`src/rtl/trace_defs.sv`:
```
// Shared definitions for the architectural-write trace path: event kinds,
// counter width and the bit layout of one buffered trace entry.
package trace_defs;

  localparam logic EV_GRF = 1'b0;
  localparam logic EV_DM  = 1'b1;

  localparam int ADDR_W = 32;
  localparam int DROP_W = 16;

  // Entry layout, LSB first: data | addr | pc | kind.
  localparam int DATA_LSB = 0;

  function automatic int addr_lsb(input int data_w);
    return DATA_LSB + data_w;
  endfunction

  function automatic int pc_lsb(input int data_w);
    return addr_lsb(data_w) + ADDR_W;
  endfunction

  function automatic int kind_bit(input int pc_w, input int data_w);
    return pc_lsb(data_w) + pc_w;
  endfunction

  function automatic int entry_w(input int pc_w, input int data_w);
    return 1 + pc_w + ADDR_W + data_w;
  endfunction

endpackage

```
`src/rtl/trace_fifo_2w1r.sv`:
```
// Circular buffer accepting up to two writes and one read per cycle.
// push1 is only meaningful together with push0; wdata0 is the older entry.
module trace_fifo_2w1r #(
  parameter int DEPTH = 8,
  parameter int WIDTH = 97
) (
  input  logic                     clk,
  input  logic                     reset,
  input  logic                     push0,
  input  logic                     push1,
  input  logic [WIDTH-1:0]         wdata0,
  input  logic [WIDTH-1:0]         wdata1,
  input  logic                     pop,
  output logic [WIDTH-1:0]         rdata,
  output logic [$clog2(DEPTH):0]   count
);

  localparam int AW = $clog2(DEPTH);
  localparam int CW = AW + 1;

  logic [WIDTH-1:0] mem [DEPTH];
  logic [AW-1:0]    wr_ptr;
  logic [AW-1:0]    wr_ptr_p1;
  logic [AW-1:0]    rd_ptr;
  logic             do_pop;

  assign wr_ptr_p1 = wr_ptr + AW'(1);
  assign do_pop    = pop && (count != '0);

  // NOTE: the storage array has no reset; only pointers and count define
  // which entries are live, so clearing the data would cost flops for nothing.
  always_ff @(posedge clk) begin
    if (push0) mem[wr_ptr]    <= wdata0;
    if (push1) mem[wr_ptr_p1] <= wdata1;
  end

  // NOTE: sequential state uses non-blocking assignments so every register
  // samples the pre-edge values, independent of statement order.
  always_ff @(posedge clk or negedge reset) begin
    if (!reset) begin
      wr_ptr <= '0;
      rd_ptr <= '0;
      count  <= '0;
    end else begin
      wr_ptr <= wr_ptr + AW'(push0) + AW'(push1);
      rd_ptr <= rd_ptr + AW'(do_pop);
      count  <= count + CW'(push0) + CW'(push1) - CW'(do_pop);
    end
  end

  assign rdata = mem[rd_ptr];

endmodule

```
`src/rtl/wb_trace_fifo.sv`:
```
// Captures GRF writeback and DM store events from the core, keeps them in
// program order and streams them out one per cycle; drops on overflow.
module wb_trace_fifo
  import trace_defs::*;
#(
  parameter int DEPTH  = 8,
  parameter int PC_W   = 32,
  parameter int DATA_W = 32
) (
  input  logic                     clk,
  input  logic                     reset,
  input  logic                     grf_we,
  input  logic [PC_W-1:0]          grf_pc,
  input  logic [4:0]               grf_addr,
  input  logic [DATA_W-1:0]        grf_wd,
  input  logic                     dm_we,
  input  logic [PC_W-1:0]          dm_pc,
  input  logic [31:0]              dm_addr,
  input  logic [DATA_W-1:0]        dm_wd,
  output logic                     ev_valid,
  input  logic                     ev_ready,
  output logic                     ev_kind,
  output logic [PC_W-1:0]          ev_pc,
  output logic [31:0]              ev_addr,
  output logic [DATA_W-1:0]        ev_data,
  output logic [$clog2(DEPTH):0]   count,
  output logic                     overflow,
  output logic [15:0]              dropped
);

  localparam int AW       = $clog2(DEPTH);
  localparam int CW       = AW + 1;
  localparam int ENTRY_W  = entry_w(PC_W, DATA_W);
  localparam int ADDR_LSB = addr_lsb(DATA_W);
  localparam int PC_LSB   = pc_lsb(DATA_W);
  localparam int KIND_BIT = kind_bit(PC_W, DATA_W);

  logic               grf_cand;
  logic               dm_cand;
  logic [1:0]         n_cand;
  logic [1:0]         n_acc;
  logic [1:0]         n_drop;
  logic [CW-1:0]      free;
  logic               push0;
  logic               push1;
  logic [ENTRY_W-1:0] grf_entry;
  logic [ENTRY_W-1:0] dm_entry;
  logic [ENTRY_W-1:0] wdata0;
  logic [ENTRY_W-1:0] head;
  logic               pop;
  logic [DROP_W:0]    drop_sum;

  // Writes to $0 are architecturally invisible and never traced.
  assign grf_cand = grf_we && (grf_addr != 5'd0);
  assign dm_cand  = dm_we;
  assign n_cand   = {1'b0, grf_cand} + {1'b0, dm_cand};

  // Room is judged on the occupancy at cycle start; a same-cycle pop does not help.
  assign free = CW'(DEPTH) - count;

  // NOTE: n_acc gets a default before any branch so this combinational block
  // cannot infer a latch on a path that skips the assignment.
  always_comb begin
    n_acc = 2'd0;
    if (free >= CW'(2))
      n_acc = n_cand;
    else if (free == CW'(1))
      n_acc = (n_cand != 2'd0) ? 2'd1 : 2'd0;
  end

  assign n_drop = n_cand - n_acc;
  assign push0  = (n_acc != 2'd0);
  assign push1  = (n_acc == 2'd2);

  assign grf_entry = {EV_GRF, grf_pc, {(ADDR_W-5){1'b0}}, grf_addr, grf_wd};
  assign dm_entry  = {EV_DM, dm_pc, dm_addr, dm_wd};

  // The WB instruction is older than the MEM one, so GRF always goes first.
  assign wdata0 = grf_cand ? grf_entry : dm_entry;

  assign ev_valid = (count != '0);
  assign pop      = ev_valid && ev_ready;

  trace_fifo_2w1r #(
    .DEPTH (DEPTH),
    .WIDTH (ENTRY_W)
  ) u_fifo (
    .clk    (clk),
    .reset  (reset),
    .push0  (push0),
    .push1  (push1),
    .wdata0 (wdata0),
    .wdata1 (dm_entry),
    .pop    (pop),
    .rdata  (head),
    .count  (count)
  );

  // Drop accounting saturates instead of wrapping so a long overrun stays visible.
  assign drop_sum = {1'b0, dropped} + (DROP_W+1)'(n_drop);

  always_ff @(posedge clk or negedge reset) begin
    if (!reset) begin
      overflow <= 1'b0;
      dropped  <= '0;
    end else if (n_drop != 2'd0) begin
      overflow <= 1'b1;
      dropped  <= drop_sum[DROP_W] ? {DROP_W{1'b1}} : drop_sum[DROP_W-1:0];
    end
  end

  // Fields read as zero while empty so stale storage never leaks out.
  always_comb begin
    ev_kind = 1'b0;
    ev_pc   = '0;
    ev_addr = '0;
    ev_data = '0;
    if (ev_valid) begin
      ev_kind = head[KIND_BIT];
      ev_pc   = head[PC_LSB +: PC_W];
      ev_addr = head[ADDR_LSB +: ADDR_W];
      ev_data = head[DATA_LSB +: DATA_W];
    end
  end

endmodule
```
`config.mk`:
```
export PLATFORM = asap7
export DESIGN_NAME = wb_trace_fifo
export DESIGN_NICKNAME = d
export VERILOG_FILES = /design/src/rtl/trace_defs.sv /design/src/rtl/trace_fifo_2w1r.sv /design/src/rtl/wb_trace_fifo.sv
export SDC_FILE = /design/constraint.sdc
export NUM_CORES = 1
export LEC_CHECK = 0
export ABC_AREA = 1
export CORE_ASPECT_RATIO = 2
export CORE_UTILIZATION = 35
export CORNER = TC
export CTS_CLUSTER_DIAMETER = 5
export DETAILED_ROUTE_END_ITERATION = 12
export DONT_BUFFER_PORTS = 1
export GPL_ROUTABILITY_DRIVEN = 0
export PLACE_DENSITY_LB_ADDON = 0.08
export SLEW_MARGIN = 0
export SYNTH_ARGS = -nofsm -noshare
export SYNTH_HDL_FRONTEND = slang
export SYNTH_SLANG_ARGS = --single-unit
```
`constraint.sdc`:
```
# times in ps, capacitances in fF
create_clock -name clk -period 460 [get_ports clk]
set_input_delay 0 -clock clk [delete_from_list [all_inputs] [get_ports clk]]
set_output_delay 0 -clock clk [all_outputs]
set_load 0.5 [all_outputs]
```
== Word-level counts from Yosys, hierarchy flattened ==
Memory sizes are Yosys's and may differ from the RTL's.
Cells that the tools add are included.
Storage, ports and cells
  bits in registers: 27
  latch bits: 0
  memory bits (writable): 776
  bits in read-only memories: 0
  output and inout bits: 119
  word-level logic and storage cells: 41
  memories: 1
Memories
  u_fifo.mem: depth 8, width 97, rd ports 1, clocked after memory_dff 0, wr ports 2, line trace_fifo_2w1r.sv:21  | logic [WIDTH-1:0] mem [DEPTH];
Cells by class
  add/subtract/negate cells: 11
  multiply operators: 0
  divide/modulo/power cells: 0
  magnitude comparators: 1
  equality and inequality tests: 2
  shifts and indexed selects: 0
  muxes and demuxes: 13
  bitwise gates (word level): 0
  reduce and logical (&&, ||, !) cells: 8
Operators by type and width (number)
  $mux W97: 1
  $mux W32: 3
  $add A16 B2 Y17: 1
  $mux W16: 1
  $add A3 B1 Y3: 3
  $add A4 B1 Y4: 2
  $mux W1: 7
  $reduce_bool A2 Y1: 3
  $reduce_bool A5 Y1: 1
  $eq A4 B1 Y1 const B: 1
  $ge A4 B2 Y1 const B: 1
  $reduce_bool A4 Y1: 1
  $sub A4 B1 Y4: 1
  $sub A4 B4 Y4 const A: 1
  $add A3 B1 Y3 const B: 1
  $logic_and A1 B1 Y1: 3
  $add A1 B1 Y2: 1
  $eq A2 B2 Y1 const B: 1
  $mux W2: 1
  $sub A2 B2 Y2: 1

== Depth between registers and ports, before layout ==
Gate-level depths: netlist (run 1).
  depth after elaboration: 11
  depth in mapped cells: 14
  gate-level depth less buffers: 11

== Hierarchy ==
A second synthesis (run 1) with hierarchy kept.
Unflattened totals
  cells, all modules: 6060
  area total of the unflattened synthesis: 734.263 sq um
By module, submodules not included
  trace_fifo_2w1r: instances 1, cells an instance 5607, area each 689.255 sq um
  wb_trace_fifo: instances 1, cells an instance 453, area each 45.008 sq um

== Worst setup path after synthesis (run 1) ==
No wires, ideal clock.
  path type: register to register
  start: register u_fifo.count[1]
  end: memory u_fifo.mem[5][62]
  setup time: 21.0 ps
  arrival: 366.2 ps
  setup slack: 72.8 ps
  stages on the path, launching flop included: 13
  period minus slack after synthesis: 387.2 ps
  path through: DFFASRHQNx1 -> NAND3x1 -> NOR2x1 -> INVx1 -> OA21x2 -> BUFx6f -> AND3x1 -> BUFx5 -> INVx4 -> OA21x2 -> BUFx6f -> BUFx4f -> OAI22x1
RTL lines
  from (decl): line trace_fifo_2w1r.sv:15  | output logic [$clog2(DEPTH):0] count
  from (signal assigned): line trace_fifo_2w1r.sv:47  | count <= count + CW'(push0) + CW'(push1) - CW'(do_pop);
  to (decl): line trace_fifo_2w1r.sv:21

== Worst setup path in the final report (run 1) ==
  start: register u_fifo.rd_ptr[0]
  end: output port ev_pc[11]
On the way
  longest elaborated chain between the ends: 2
RTL lines
  from (decl): line trace_fifo_2w1r.sv:24  | logic [AW-1:0] rd_ptr;
  from (signal assigned): line trace_fifo_2w1r.sv:46  | rd_ptr <= rd_ptr + AW'(do_pop);
  $mem_v2 Z8 W97
  $mux W32: line wb_trace_fifo.sv:118  | if (ev_valid) begin
  to (decl): line wb_trace_fifo.sv:23  | output logic [PC_W-1:0] ev_pc,
Every way passes these cells.

==> impl_metrics.py, run 1 <==
metrics = {
    "run_status": {
        "status": "finished, violations left",
        "violations": "setup timing",
    },
    "clock_network": {
        "cts_root_buffer": "BUFx16f",
        "cts_tree": "built",
        "cts_buffers": 104,
        "h-tree-depth": 3,
        "cts_max_path_buffers": 3,
        "clk_latency_ps": 102,
        "path_clk_slew_ps": 12,
        "cts_sinks": 803,
    },
    "timing": {
        "tns_ps": -288,
        "fin_crit_sh_pct": 103,
        "fmax_mhz": 2110,
        "rsz0062_at_grt": "true",
        "maxSlewViolCount": 0,
        "worst_pin_slew_ps": 277,
        "finalHoldViolations": 0,
        "setup_viol": 36,
        "fin_crit_ps": 475,
        "fin_worst_skew_ps": 9.36,
        "whs_ps": 2.92,
        "maxSlewHeadroom_pct": 13.4,
        "layout_setup_ws_ps": -15.0,
    },
    "synth": {
        "synth_ff_type": "DFFHQNx1",
        "syn-cell-area_um2": 586,
        "synth_compound_area_share_pct": 47.1,
        "synthSimpleGateAreaFrac_pct": 2.86,
        "synth-seq-cells": 803,
        "yosysSeqAreaShare_pct": 40.4,
        "synth_warnings": 1,
        "syn_avg_cell_area_um2": 0.131,
        "ys_types": 35,
        "synth_comb_area_leader": "compound AO/OA/AOI/OAI gates",
        "syn_inst": 4474,
        "synthAdderAreaFrac_pct": 0.105,
        "synth-xor-area-share_pct": 0.301,
        "synthArstFlopShare_pct": 3.36,
    },
    "critical_path": {
        "crit_required_ps": 460,
        "start_kind": "register",
        "critPathKind": "register to output port",
        "cp.arrival_ps": 475,
        "worstPathMaxFanout": 74,
        "max_stage_delay_ps": 74,
        "path_cells": "BUFx24 -> BUFx24 -> AO21x1 -> AO21x1 -> AO21x1 -> AOI21x1",
        "cp_slowest_cell": "DFFASRHQNx1",
        "cpMostUsedCell": "AO21x1",
        "cpLargestDelayFamily": "buffers and inverters",
        "end_kind": "output port",
        "critPathBufInv": 2,
    },
    "power_and_ir_drop": {
        "switching_share_pct": 34.6,
        "switching_power_mw": 5.33,
        "p_int_mw": 10.1,
        "power_frac_seq_pct": 30.7,
        "combPwrFrac_pct": 43.2,
        "leakagePower_nw": 688,
        "clock_power_share_pct": 26.1,
        "ir_drop_mv": 9.33,
        "powerDensity_nw_per_um2": 20500,
    },
    "worst_hold_path": {
        "hp-class": "input port to register",
    },
    "run": {
        "cap_viol_max_count": 0,
    },
    "global_route": {
        "grt_overflow": 0,
        "first_global_vias": 44200,
        "track_usage_pct": 13.1,
        "grt_pass1_wl_um": 29400,
        "grt_max_degree": 147,
    },
    "die": {
        "core_um2": 1670,
        "die_area_um2": 1850,
        "initial_utilization_pct": 35.1,
        "num_rows": 214,
        "die_height_um": 59.9,
        "ios": 289,
        "die_x_um": 30.9,
    },
    "finish": {
        "diodes": 0,
        "layout-drive-gt1-share_pct": 32.9,
        "fin_area_um2": 751,
        "nNetsFinal": 5755,
        "final_core_util_pct": 45.0,
        "synthToLayoutAreaGrowth_pct": 28.2,
    },
    "place": {
        "numPortBuffers": 0,
        "dp_hpwl_um": 11100,
        "dpl-instance-area_um2": 584,
        "place_ws_ps": 16.8,
    },
    "drt": {
        "ant_nets": 0,
        "wire_per_inst_um": 3.42,
        "wl_um": 21200,
        "topRoutingLayerUsed": "M5",
        "vias_per_cell": 8.20,
        "num_vias": 50900,
        "wl_m3_um": 10700,
        "drtIter0Drc": 985,
        "drc": 0,
        "m4_length_um": 2210,
        "dr.pass1.iters": 6,
        "drt-m2-wl_um": 7960,
    },
}
-- cell usage after synthesis (3+ instances only) --
cell         instances  area [µm²]
DFFASRHQNx1         27        10.2
AND2x2              11       0.962
XOR2x2              11        1.76
AND3x1              23        2.01
NAND2x1             17        1.49
AO21x1            1450         127
NAND3x1              8        1.28
AOI21x1            102        11.9
FAx1                 3       0.612
INVx1              379        16.6
OR3x1                4       0.350
NOR2x1              56        4.90
AOI22x1            206        30.0
BUFx2              439        32.0
OAI21x1            274        32.0
BUFx6f              11        1.60
DFFHQNx1           776         226
AND4x1               5       0.510
OR2x2               46        4.02
OA21x2             116        11.8
OAI22x1            354        51.6
INVx2                8       0.467
NOR3x1               3       0.481
AO32x1             100        11.7
BUFx4f               4       0.467
BUFx3               28        2.45
-- cell families (layout without fill, tap and decap cells) --
logic type | Yosys count | count (layout)
adder cells (fa/ha/maj) | 3 | 3
other | 1 | 27
flip-flops | 803 | 803
AO/OA/AOI/OAI | 2602 | 2603
AND/OR/NAND/NOR | 178 | 178
XOR/XNOR | 11 | 11
buffers and inverters | 876 | 2045
-- final timing paths --
check	start	endpoint	cells past startpoint	slack (ps)
setup / recovery	u_fifo.rd_ptr[0]	ev_pc[11]	6	-15
hold / removal	dm_addr[23]	u_fifo.mem[6][55]	7	3
setup reg to reg	u_fifo.count[1]	u_fifo.mem[3][90]	10	15
hold reg to reg	u_fifo.mem[3][95]	u_fifo.mem[3][95]	1	51
max in group asynchronous	reset	u_fifo.rd_ptr[0]	8	390
min in group asynchronous	reset	dropped[10]	8	26
-- power groups by stage --
stage	Sequential (mW)	Combinational, mW	Clock, mW
6_report	4.73	6.66	4.02
2_1_floorplan	4.70	5.00	0
4_1_cts	4.72	6.38	4.04
3_5_place_dp	4.79	5.89	0
5_1_grt	4.79	6.96	4.12
3_3_place_gp	4.78	5.86	0
-- worst min-delay path: cells and delay by family --
| kind | cells | cell delay, ps |
|---|---|---|
| buf+inv | 5 | 87 |
| compound gates | 2 | 35 |
-- area by class of cell --
type                            instances  area (µm²)
Clock buffer                          144        56.1
Clock inverter                         50        10.9
Fill cell                            8449         918
Inverter                              390        17.5
Multi-Input combinational cell       2795         295
Sequential cell                       803         237
Tap cell                              536        15.6
Tie cell                               27        1.18
Timing Repair Buffer                 1461         118
-- flip-flops by register name, indices dropped and copies added, names as in the netlist --
signal         count
dropped           16
overflow           1
u_fifo.count       4
u_fifo.mem       776
u_fifo.rd_ptr      3
u_fifo.wr_ptr      3
-- placed cells by master (no fill, tap or decap), drive strengths merged --
master,count
BUF,1605
AO21,1450
DFFHQN,776
INV,418
OAI22,354
OAI21,274
AOI22,206
OA21,117
AOI21,102
AO32,100
NOR2,58
OR2,46
DFFASRHQN,27
TIEHI,27
AND3,23
CKINVDC,22
NAND2,19
AND2,12
XOR2,11
NAND3,8
AND4,5
OR3,4
NOR3,3
FA,3
-- repair_timing --
item | 4_1_cts | 5_1_grt
pin swaps | 0 | 4
hold buffers | 980 | 323
setup buffers | 1 | 11
gates resized for setup | 6 | 14
hold endpoints to repair | 824 | 318
setup endpoints to repair | 52 | 161
gates cloned | 2 | 10
-- routing by layer --
layer	GRT usage, %	vias to the layer above
M4	4.06	313
M2	29.8	29000
M5	1.78	0
M1	-	18200
M3	27.8	3370
M7	0	-
M6	0	0
-- through the flow --
stage | instances | power, mW
after floorplan | 4500 | 9.70
after global placement | 4684 | 10.6
after detailed placement | 4685 | 10.7
after CTS | 5862 | 15.1
after global routing | 6206 | 15.9
final | 6206 | 15.4
Note: power is estimated with default switching activity, not from simulation.
==> inputs of run 2 (changes only) <==
Settings changed: RECOVER_POWER from default to 50.
Clock period 460 ps to 462 ps, I/O delays scaled along.
==> run 2 against run 1 <==
  * The flow now finishes without violations
  * Core utilization fell by 0.70 points
  * Sequential power barely moved
  * Setup slack improved by 28 ps
  * Global-route usage down 0.067 points
  * Highest routed layer unchanged
==> impl_metrics.py, run 2 (synthesis gave the netlist of run 1 again) <==
metrics = {
    "critical_path": {
        "cp.arrival_ps": 541,
        "end_kind": "register",
        "cpLargestDelayFamily": "buffers and inverters",
        "crit_required_ps": 553,
        "worstPathMaxFanout": 46,
        "critPathBufInv": 3,
        "max_stage_delay_ps": 69,
        "start_kind": "register",
        "path_cells": "BUFx2 -> NOR2x1 -> NAND2x1 -> OAI21x1 -> NOR2x2 -> BUFx2 -> AND2x2 -> BUFx2 -> AO32x1 -> AO21x1",
        "cpMostUsedCell": "BUFx2",
        "cp_slowest_cell": "DFFASRHQNx1",
        "critPathKind": "register to register",
    },
    "finish": {
        "reg_top3": "u_fifo.mem: 776 flops, dropped: 16 flops, u_fifo.count: 4 flops",
        "diodes": 0,
        "final_cell_mix": "AO21x1, BUFx2, DFFHQNx1",
        "final_core_util_pct": 44.3,
        "regMostFlops": "u_fifo.mem",
        "nNetsFinal": 5696,
        "largest_reg_flops": 776,
        "synthToLayoutAreaGrowth_pct": 26.2,
        "layout-drive-gt1-share_pct": 32.2,
        "final_common_cell": "AO21x1",
    },
    "timing": {
        "rsz0062_at_grt": "false",
        "maxSlewHeadroom_pct": 13.5,
        "tns_ps": 0,
        "fin_worst_skew_ps": 15.2,
        "fin_crit_sh_pct": 97.3,
        "worst_pin_slew_ps": 277,
        "setup_viol": 0,
        "finalHoldViolations": 0,
        "maxSlewViolCount": 0,
        "whs_ps": 5.49,
        "fin_crit_ps": 449,
        "fmax_mhz": 2230,
    },
    "die": {
        "die_x_um": 30.9,
        "core_um2": 1670,
        "ios": 289,
        "die_area_um2": 1850,
        "initial_utilization_pct": 35.1,
        "num_rows": 214,
        "die_height_um": 59.9,
    },
    "drt": {
        "num_vias": 51000,
        "wl_m3_um": 10600,
        "vias_per_cell": 8.29,
        "dr.pass1.iters": 5,
        "drt-m2-wl_um": 8210,
        "wire_per_inst_um": 3.41,
        "drc": 0,
        "ant_nets": 0,
        "m4_length_um": 1860,
        "wl_um": 21000,
        "drtIter0Drc": 925,
    },
    "power_and_ir_drop": {
        "switching_power_mw": 5.25,
        "leakagePower_nw": 667,
        "power_frac_seq_pct": 31.4,
        "powerDensity_nw_per_um2": 20300,
        "switching_share_pct": 35.0,
        "combPwrFrac_pct": 43.1,
        "clock_power_share_pct": 25.6,
        "p_int_mw": 9.76,
        "ir_drop_mv": 9.12,
    },
    "place": {
        "numPortBuffers": 0,
        "dp_hpwl_um": 11200,
    },
    "global_route": {
        "first_global_vias": 44300,
        "grt_max_degree": 121,
        "grt_pass1_wl_um": 29300,
        "grt_overflow": 0,
        "track_usage_pct": 13.0,
    },
    "clock_network": {
        "cts_buffers": 104,
        "h-tree-depth": 3,
        "clk_latency_ps": 106,
        "cts_sinks": 803,
        "cts_tree": "built",
        "cts_max_path_buffers": 3,
        "cts_root_buffer": "BUFx16f",
        "path_clk_slew_ps": 13,
    },
    "worst_hold_path": {
        "hp-class": "input port to register",
    },
    "run": {
        "cap_viol_max_count": 0,
    },
    "run_status": {
        "status": "finished clean",
    },
}
run 2: worst reg2reg max path, stage by stage (launching register included):
cell,delay [ps]
DFFASRHQNx1,69
BUFx2,31
NOR2x1,20
NAND2x1,14
OAI21x1,16
NOR2x2,34
BUFx2,39
AND2x2,25
BUFx2,63
AO32x1,106
AO21x1,23
run 2: timing repair:
action / CTS / global route
gates cloned: 0 / 1
resized for setup: 5 / 2
endpoints found under the hold margin: 824 / 296
setup buffers: 2 / 7
hold buffers: 978 / 281
setup endpoints to repair: 82 / 79
run 2: per-layer routing:
layer,track usage (%),vias to the layer above,share of wire [%]
M1,-,18100,-
M3,27.8,3125,50
M5,1.77,0,1.6
M2,30.2,29500,39
M7,0,-,0
M4,3.24,282,8.8
M6,0,0,0
run 2: final timing paths:
path                                   start  slack (ps)                end  depth (start not counted)
min in group asynchronous              reset          24        dropped[12]                          8
min                              dm_addr[19]           5  u_fifo.mem[5][51]                          7
min reg2reg                u_fifo.mem[3][95]          51  u_fifo.mem[3][95]                          1
max                          u_fifo.count[2]          13  u_fifo.mem[0][91]                         10
max reg2reg                  u_fifo.count[2]          13  u_fifo.mem[0][91]                         10
max in group asynchronous              reset         389   u_fifo.wr_ptr[0]                          8
run 2: through the flow:
stage | instance area [µm²] | total power, mW | std cells | worst slack, ps
final | 739 | 15.0 | 6149 | 12.6
after floorplan | 587 | 9.66 | 4500 | 74.8
after global routing | 739 | 15.5 | 6149 | 0.417
after detailed placement | 584 | 10.6 | 4684 | 17.7
after CTS | 719 | 14.9 | 5860 | 2.85
after global placement | 584 | 10.6 | 4684 | 18.1
run 2: layout make-up:
type                    instances  area [µm²]
clock buffers                 133        53.0
repair buffers               1402         109
fillers                      8604         930
inverters                     390        17.5
flip-flops and latches        803         237
well taps                     536        15.6
clock inverters                63        10.8
multi-input cells            2795         295
tie cells                      27        1.18
run 2: power groups by stage:
stage	Clock, mW	Combinational (mW)	Sequential (mW)
2_1_floorplan	0	4.97	4.68
3_3_place_gp	0	5.82	4.76
3_5_place_dp	0	5.85	4.77
4_1_cts	3.86	6.31	4.70
5_1_grt	3.94	6.75	4.77
6_report	3.84	6.46	4.71
==> inputs of run 3 (changes only) <==
Settings changed: BUFFER_PORTS_ARGS from default to -buffer_cell BUFx2_ASAP7_75t_R, DONT_BUFFER_PORTS 1 to default.
==> run 3 against run 2 <==
  * Total power up 0.42%
  * Fmax down 2.2%
  * Core utilization up 0.40 points
  * Via count down 0.26%
  * Critical path type unchanged
  * Critical endpoint is now u_fifo.mem[5][87]
  * Largest cell class unchanged
  * Largest power group unchanged
==> impl_metrics.py, run 3 (synthesis gave the netlist of run 1 again) <==
metrics = {
    "worst_hold_path": {
        "hold_path.startpoint": "ev_ready",
        "hp-class": "input port to register",
        "min_path_cells": 6,
    },
    "drt": {
        "wire_per_inst_um": 3.24,
        "wl_um": 20200,
        "drc": 0,
        "ant_nets": 0,
        "wl_m3_um": 10100,
        "drtIter0Drc": 909,
        "dr.pass1.iters": 4,
        "vias_per_cell": 8.15,
        "m4_length_um": 1790,
        "num_vias": 50900,
        "drt-m2-wl_um": 7960,
    },
    "global_route": {
        "grt_overflow": 0,
        "first_global_vias": 45700,
        "grt_pass1_wl_um": 28900,
        "track_usage_pct": 12.6,
        "grt_max_degree": 195,
    },
    "die": {
        "ios": 289,
        "die_height_um": 59.9,
        "die_area_um2": 1850,
        "die_x_um": 30.9,
        "num_rows": 214,
        "core_um2": 1670,
        "initial_utilization_pct": 35.1,
    },
    "timing": {
        "fin_crit_ps": 459,
        "finalHoldViolations": 0,
        "fmax_mhz": 2180,
        "maxSlewHeadroom_pct": 29.4,
        "worst_pin_slew_ps": 226,
        "fin_crit_sh_pct": 99.4,
        "tns_ps": 0,
        "maxSlewViolCount": 0,
        "setup_viol": 0,
        "rsz0062_at_grt": "false",
        "fin_worst_skew_ps": 11.1,
    },
    "finish": {
        "final_cell_mix": "AO21x1, BUFx2, DFFHQNx1",
        "diodes": 0,
        "finalNonFillerCells": 6237,
        "final_core_util_pct": 44.7,
        "final_common_cell": "AO21x1",
        "reg_top3": "u_fifo.mem: 776 flops, dropped: 16 flops, u_fifo.count: 4 flops",
        "largest_reg_flops": 776,
        "layout-drive-gt1-share_pct": 33.2,
        "synthToLayoutAreaGrowth_pct": 27.3,
        "nNetsFinal": 5793,
        "regMostFlops": "u_fifo.mem",
    },
    "run_status": {
        "status": "finished clean",
    },
    "critical_path": {
        "r2r_cells": 12,
        "worstPathMaxFanout": 35,
        "worstReg2RegStart": "u_fifo.count[0]",
        "critPathKind": "register to register",
        "cp.arrival_ps": 544,
        "crit_required_ps": 547,
        "crit_path_start": "u_fifo.count[0]",
        "end_kind": "register",
        "start_kind": "register",
    },
    "clock_network": {
        "clk_latency_ps": 101,
        "cts_root_buffer": "BUFx16f",
        "cts_sinks": 803,
        "cts_max_path_buffers": 3,
        "cts_tree": "built",
        "path_clk_slew_ps": 12,
        "h-tree-depth": 3,
        "cts_buffers": 98,
    },
    "power_and_ir_drop": {
        "powerDensity_nw_per_um2": 20200,
        "p_int_mw": 9.80,
        "clock_power_share_pct": 24.2,
        "power_frac_seq_pct": 31.2,
        "ir_drop_mv": 8.28,
        "switching_power_mw": 5.27,
        "switching_share_pct": 35.0,
        "leakagePower_nw": 671,
        "combPwrFrac_pct": 44.6,
    },
    "place": {
        "dp_cells": 4972,
        "numPortBuffers": 288,
        "dp_hpwl_um": 11200,
    },
    "run": {
        "cap_viol_max_count": 0,
    },
}
[run 3: stage by stage]
stage	setup WS, ps	hold slack (ps)	power [mW]	instance area (µm²)
final	2.60	11.3	15.1	746
after global routing	0.812	4.47	15.5	746
after CTS	0.322	-65.9	15.0	743
after detailed placement	23.8	26.6	10.9	604
after global placement	22.8	26.7	10.9	604
after floorplan	74.8	-21.2	9.66	587
[run 3: path summary, 6_finish.rpt]
check | end | slack (ps)
hold reg to reg | u_fifo.mem[3][66] | 51
hold / removal | u_fifo.rd_ptr[0] | 11
max in group asynchronous | u_fifo.rd_ptr[0] | 388
setup / recovery | u_fifo.mem[5][87] | 3
setup reg to reg | u_fifo.mem[5][87] | 3
min in group asynchronous | dropped[15] | 28
[run 3: layer usage]
| metal | global-route usage [%] | share of wire, % | up-vias |
|---|---|---|---|
| M4 | 2.52 | 8.9 | 280 |
| M3 | 26.9 | 50 | 3057 |
| M2 | 30.0 | 39 | 29200 |
| M7 | 0 | 0 | - |
| M6 | 0 | 0 | 0 |
| M5 | 1.77 | 1.7 | 0 |
| M1 | - | - | 18300 |
[run 3: what timing repair did]
item	4_1_cts	5_1_grt
resized for setup	13	9
setup buffers	5	12
pin swaps	1	3
hold buffers	1034	30
gates cloned	1	3
setup endpoints to repair	35	71
endpoints found under the hold margin	816	49
[run 3: area by class of cell]
class	instances	area (µm²)
Fill cell	8584	923
Multi-Input combinational cell	2794	295
Sequential cell	803	237
Timing Repair Buffer	1505	118
Clock buffer	117	48.7
Inverter	390	17.5
Tap cell	536	15.6
Clock inverter	64	13.0
Tie cell	27	1.18
Timing Repair inverter	1	0.0583
[run 3: power by group through the flow]
| stage | Combinational [mW] | Clock (mW) | Sequential [mW] |
|---|---|---|---|
| 3_5_place_dp | 6.16 | 0 | 4.77 |
| 2_1_floorplan | 4.97 | 0 | 4.68 |
| 3_3_place_gp | 6.13 | 0 | 4.76 |
| 5_1_grt | 7.03 | 3.74 | 4.76 |
| 6_report | 6.73 | 3.64 | 4.70 |
| 4_1_cts | 6.67 | 3.66 | 4.70 |
[run 3: worst max-delay path, stage by stage, from the launching register on]
cell	delay (ps)
DFFASRHQNx1	68
NAND3x1	34
BUFx3	27
NOR2x1	14
INVx1	15
OA21x2	38
BUFx2	31
AND3x1	36
BUFx4	68
AOI22x1	21
BUFx2	28
OAI21x1	7
BUFx2	21
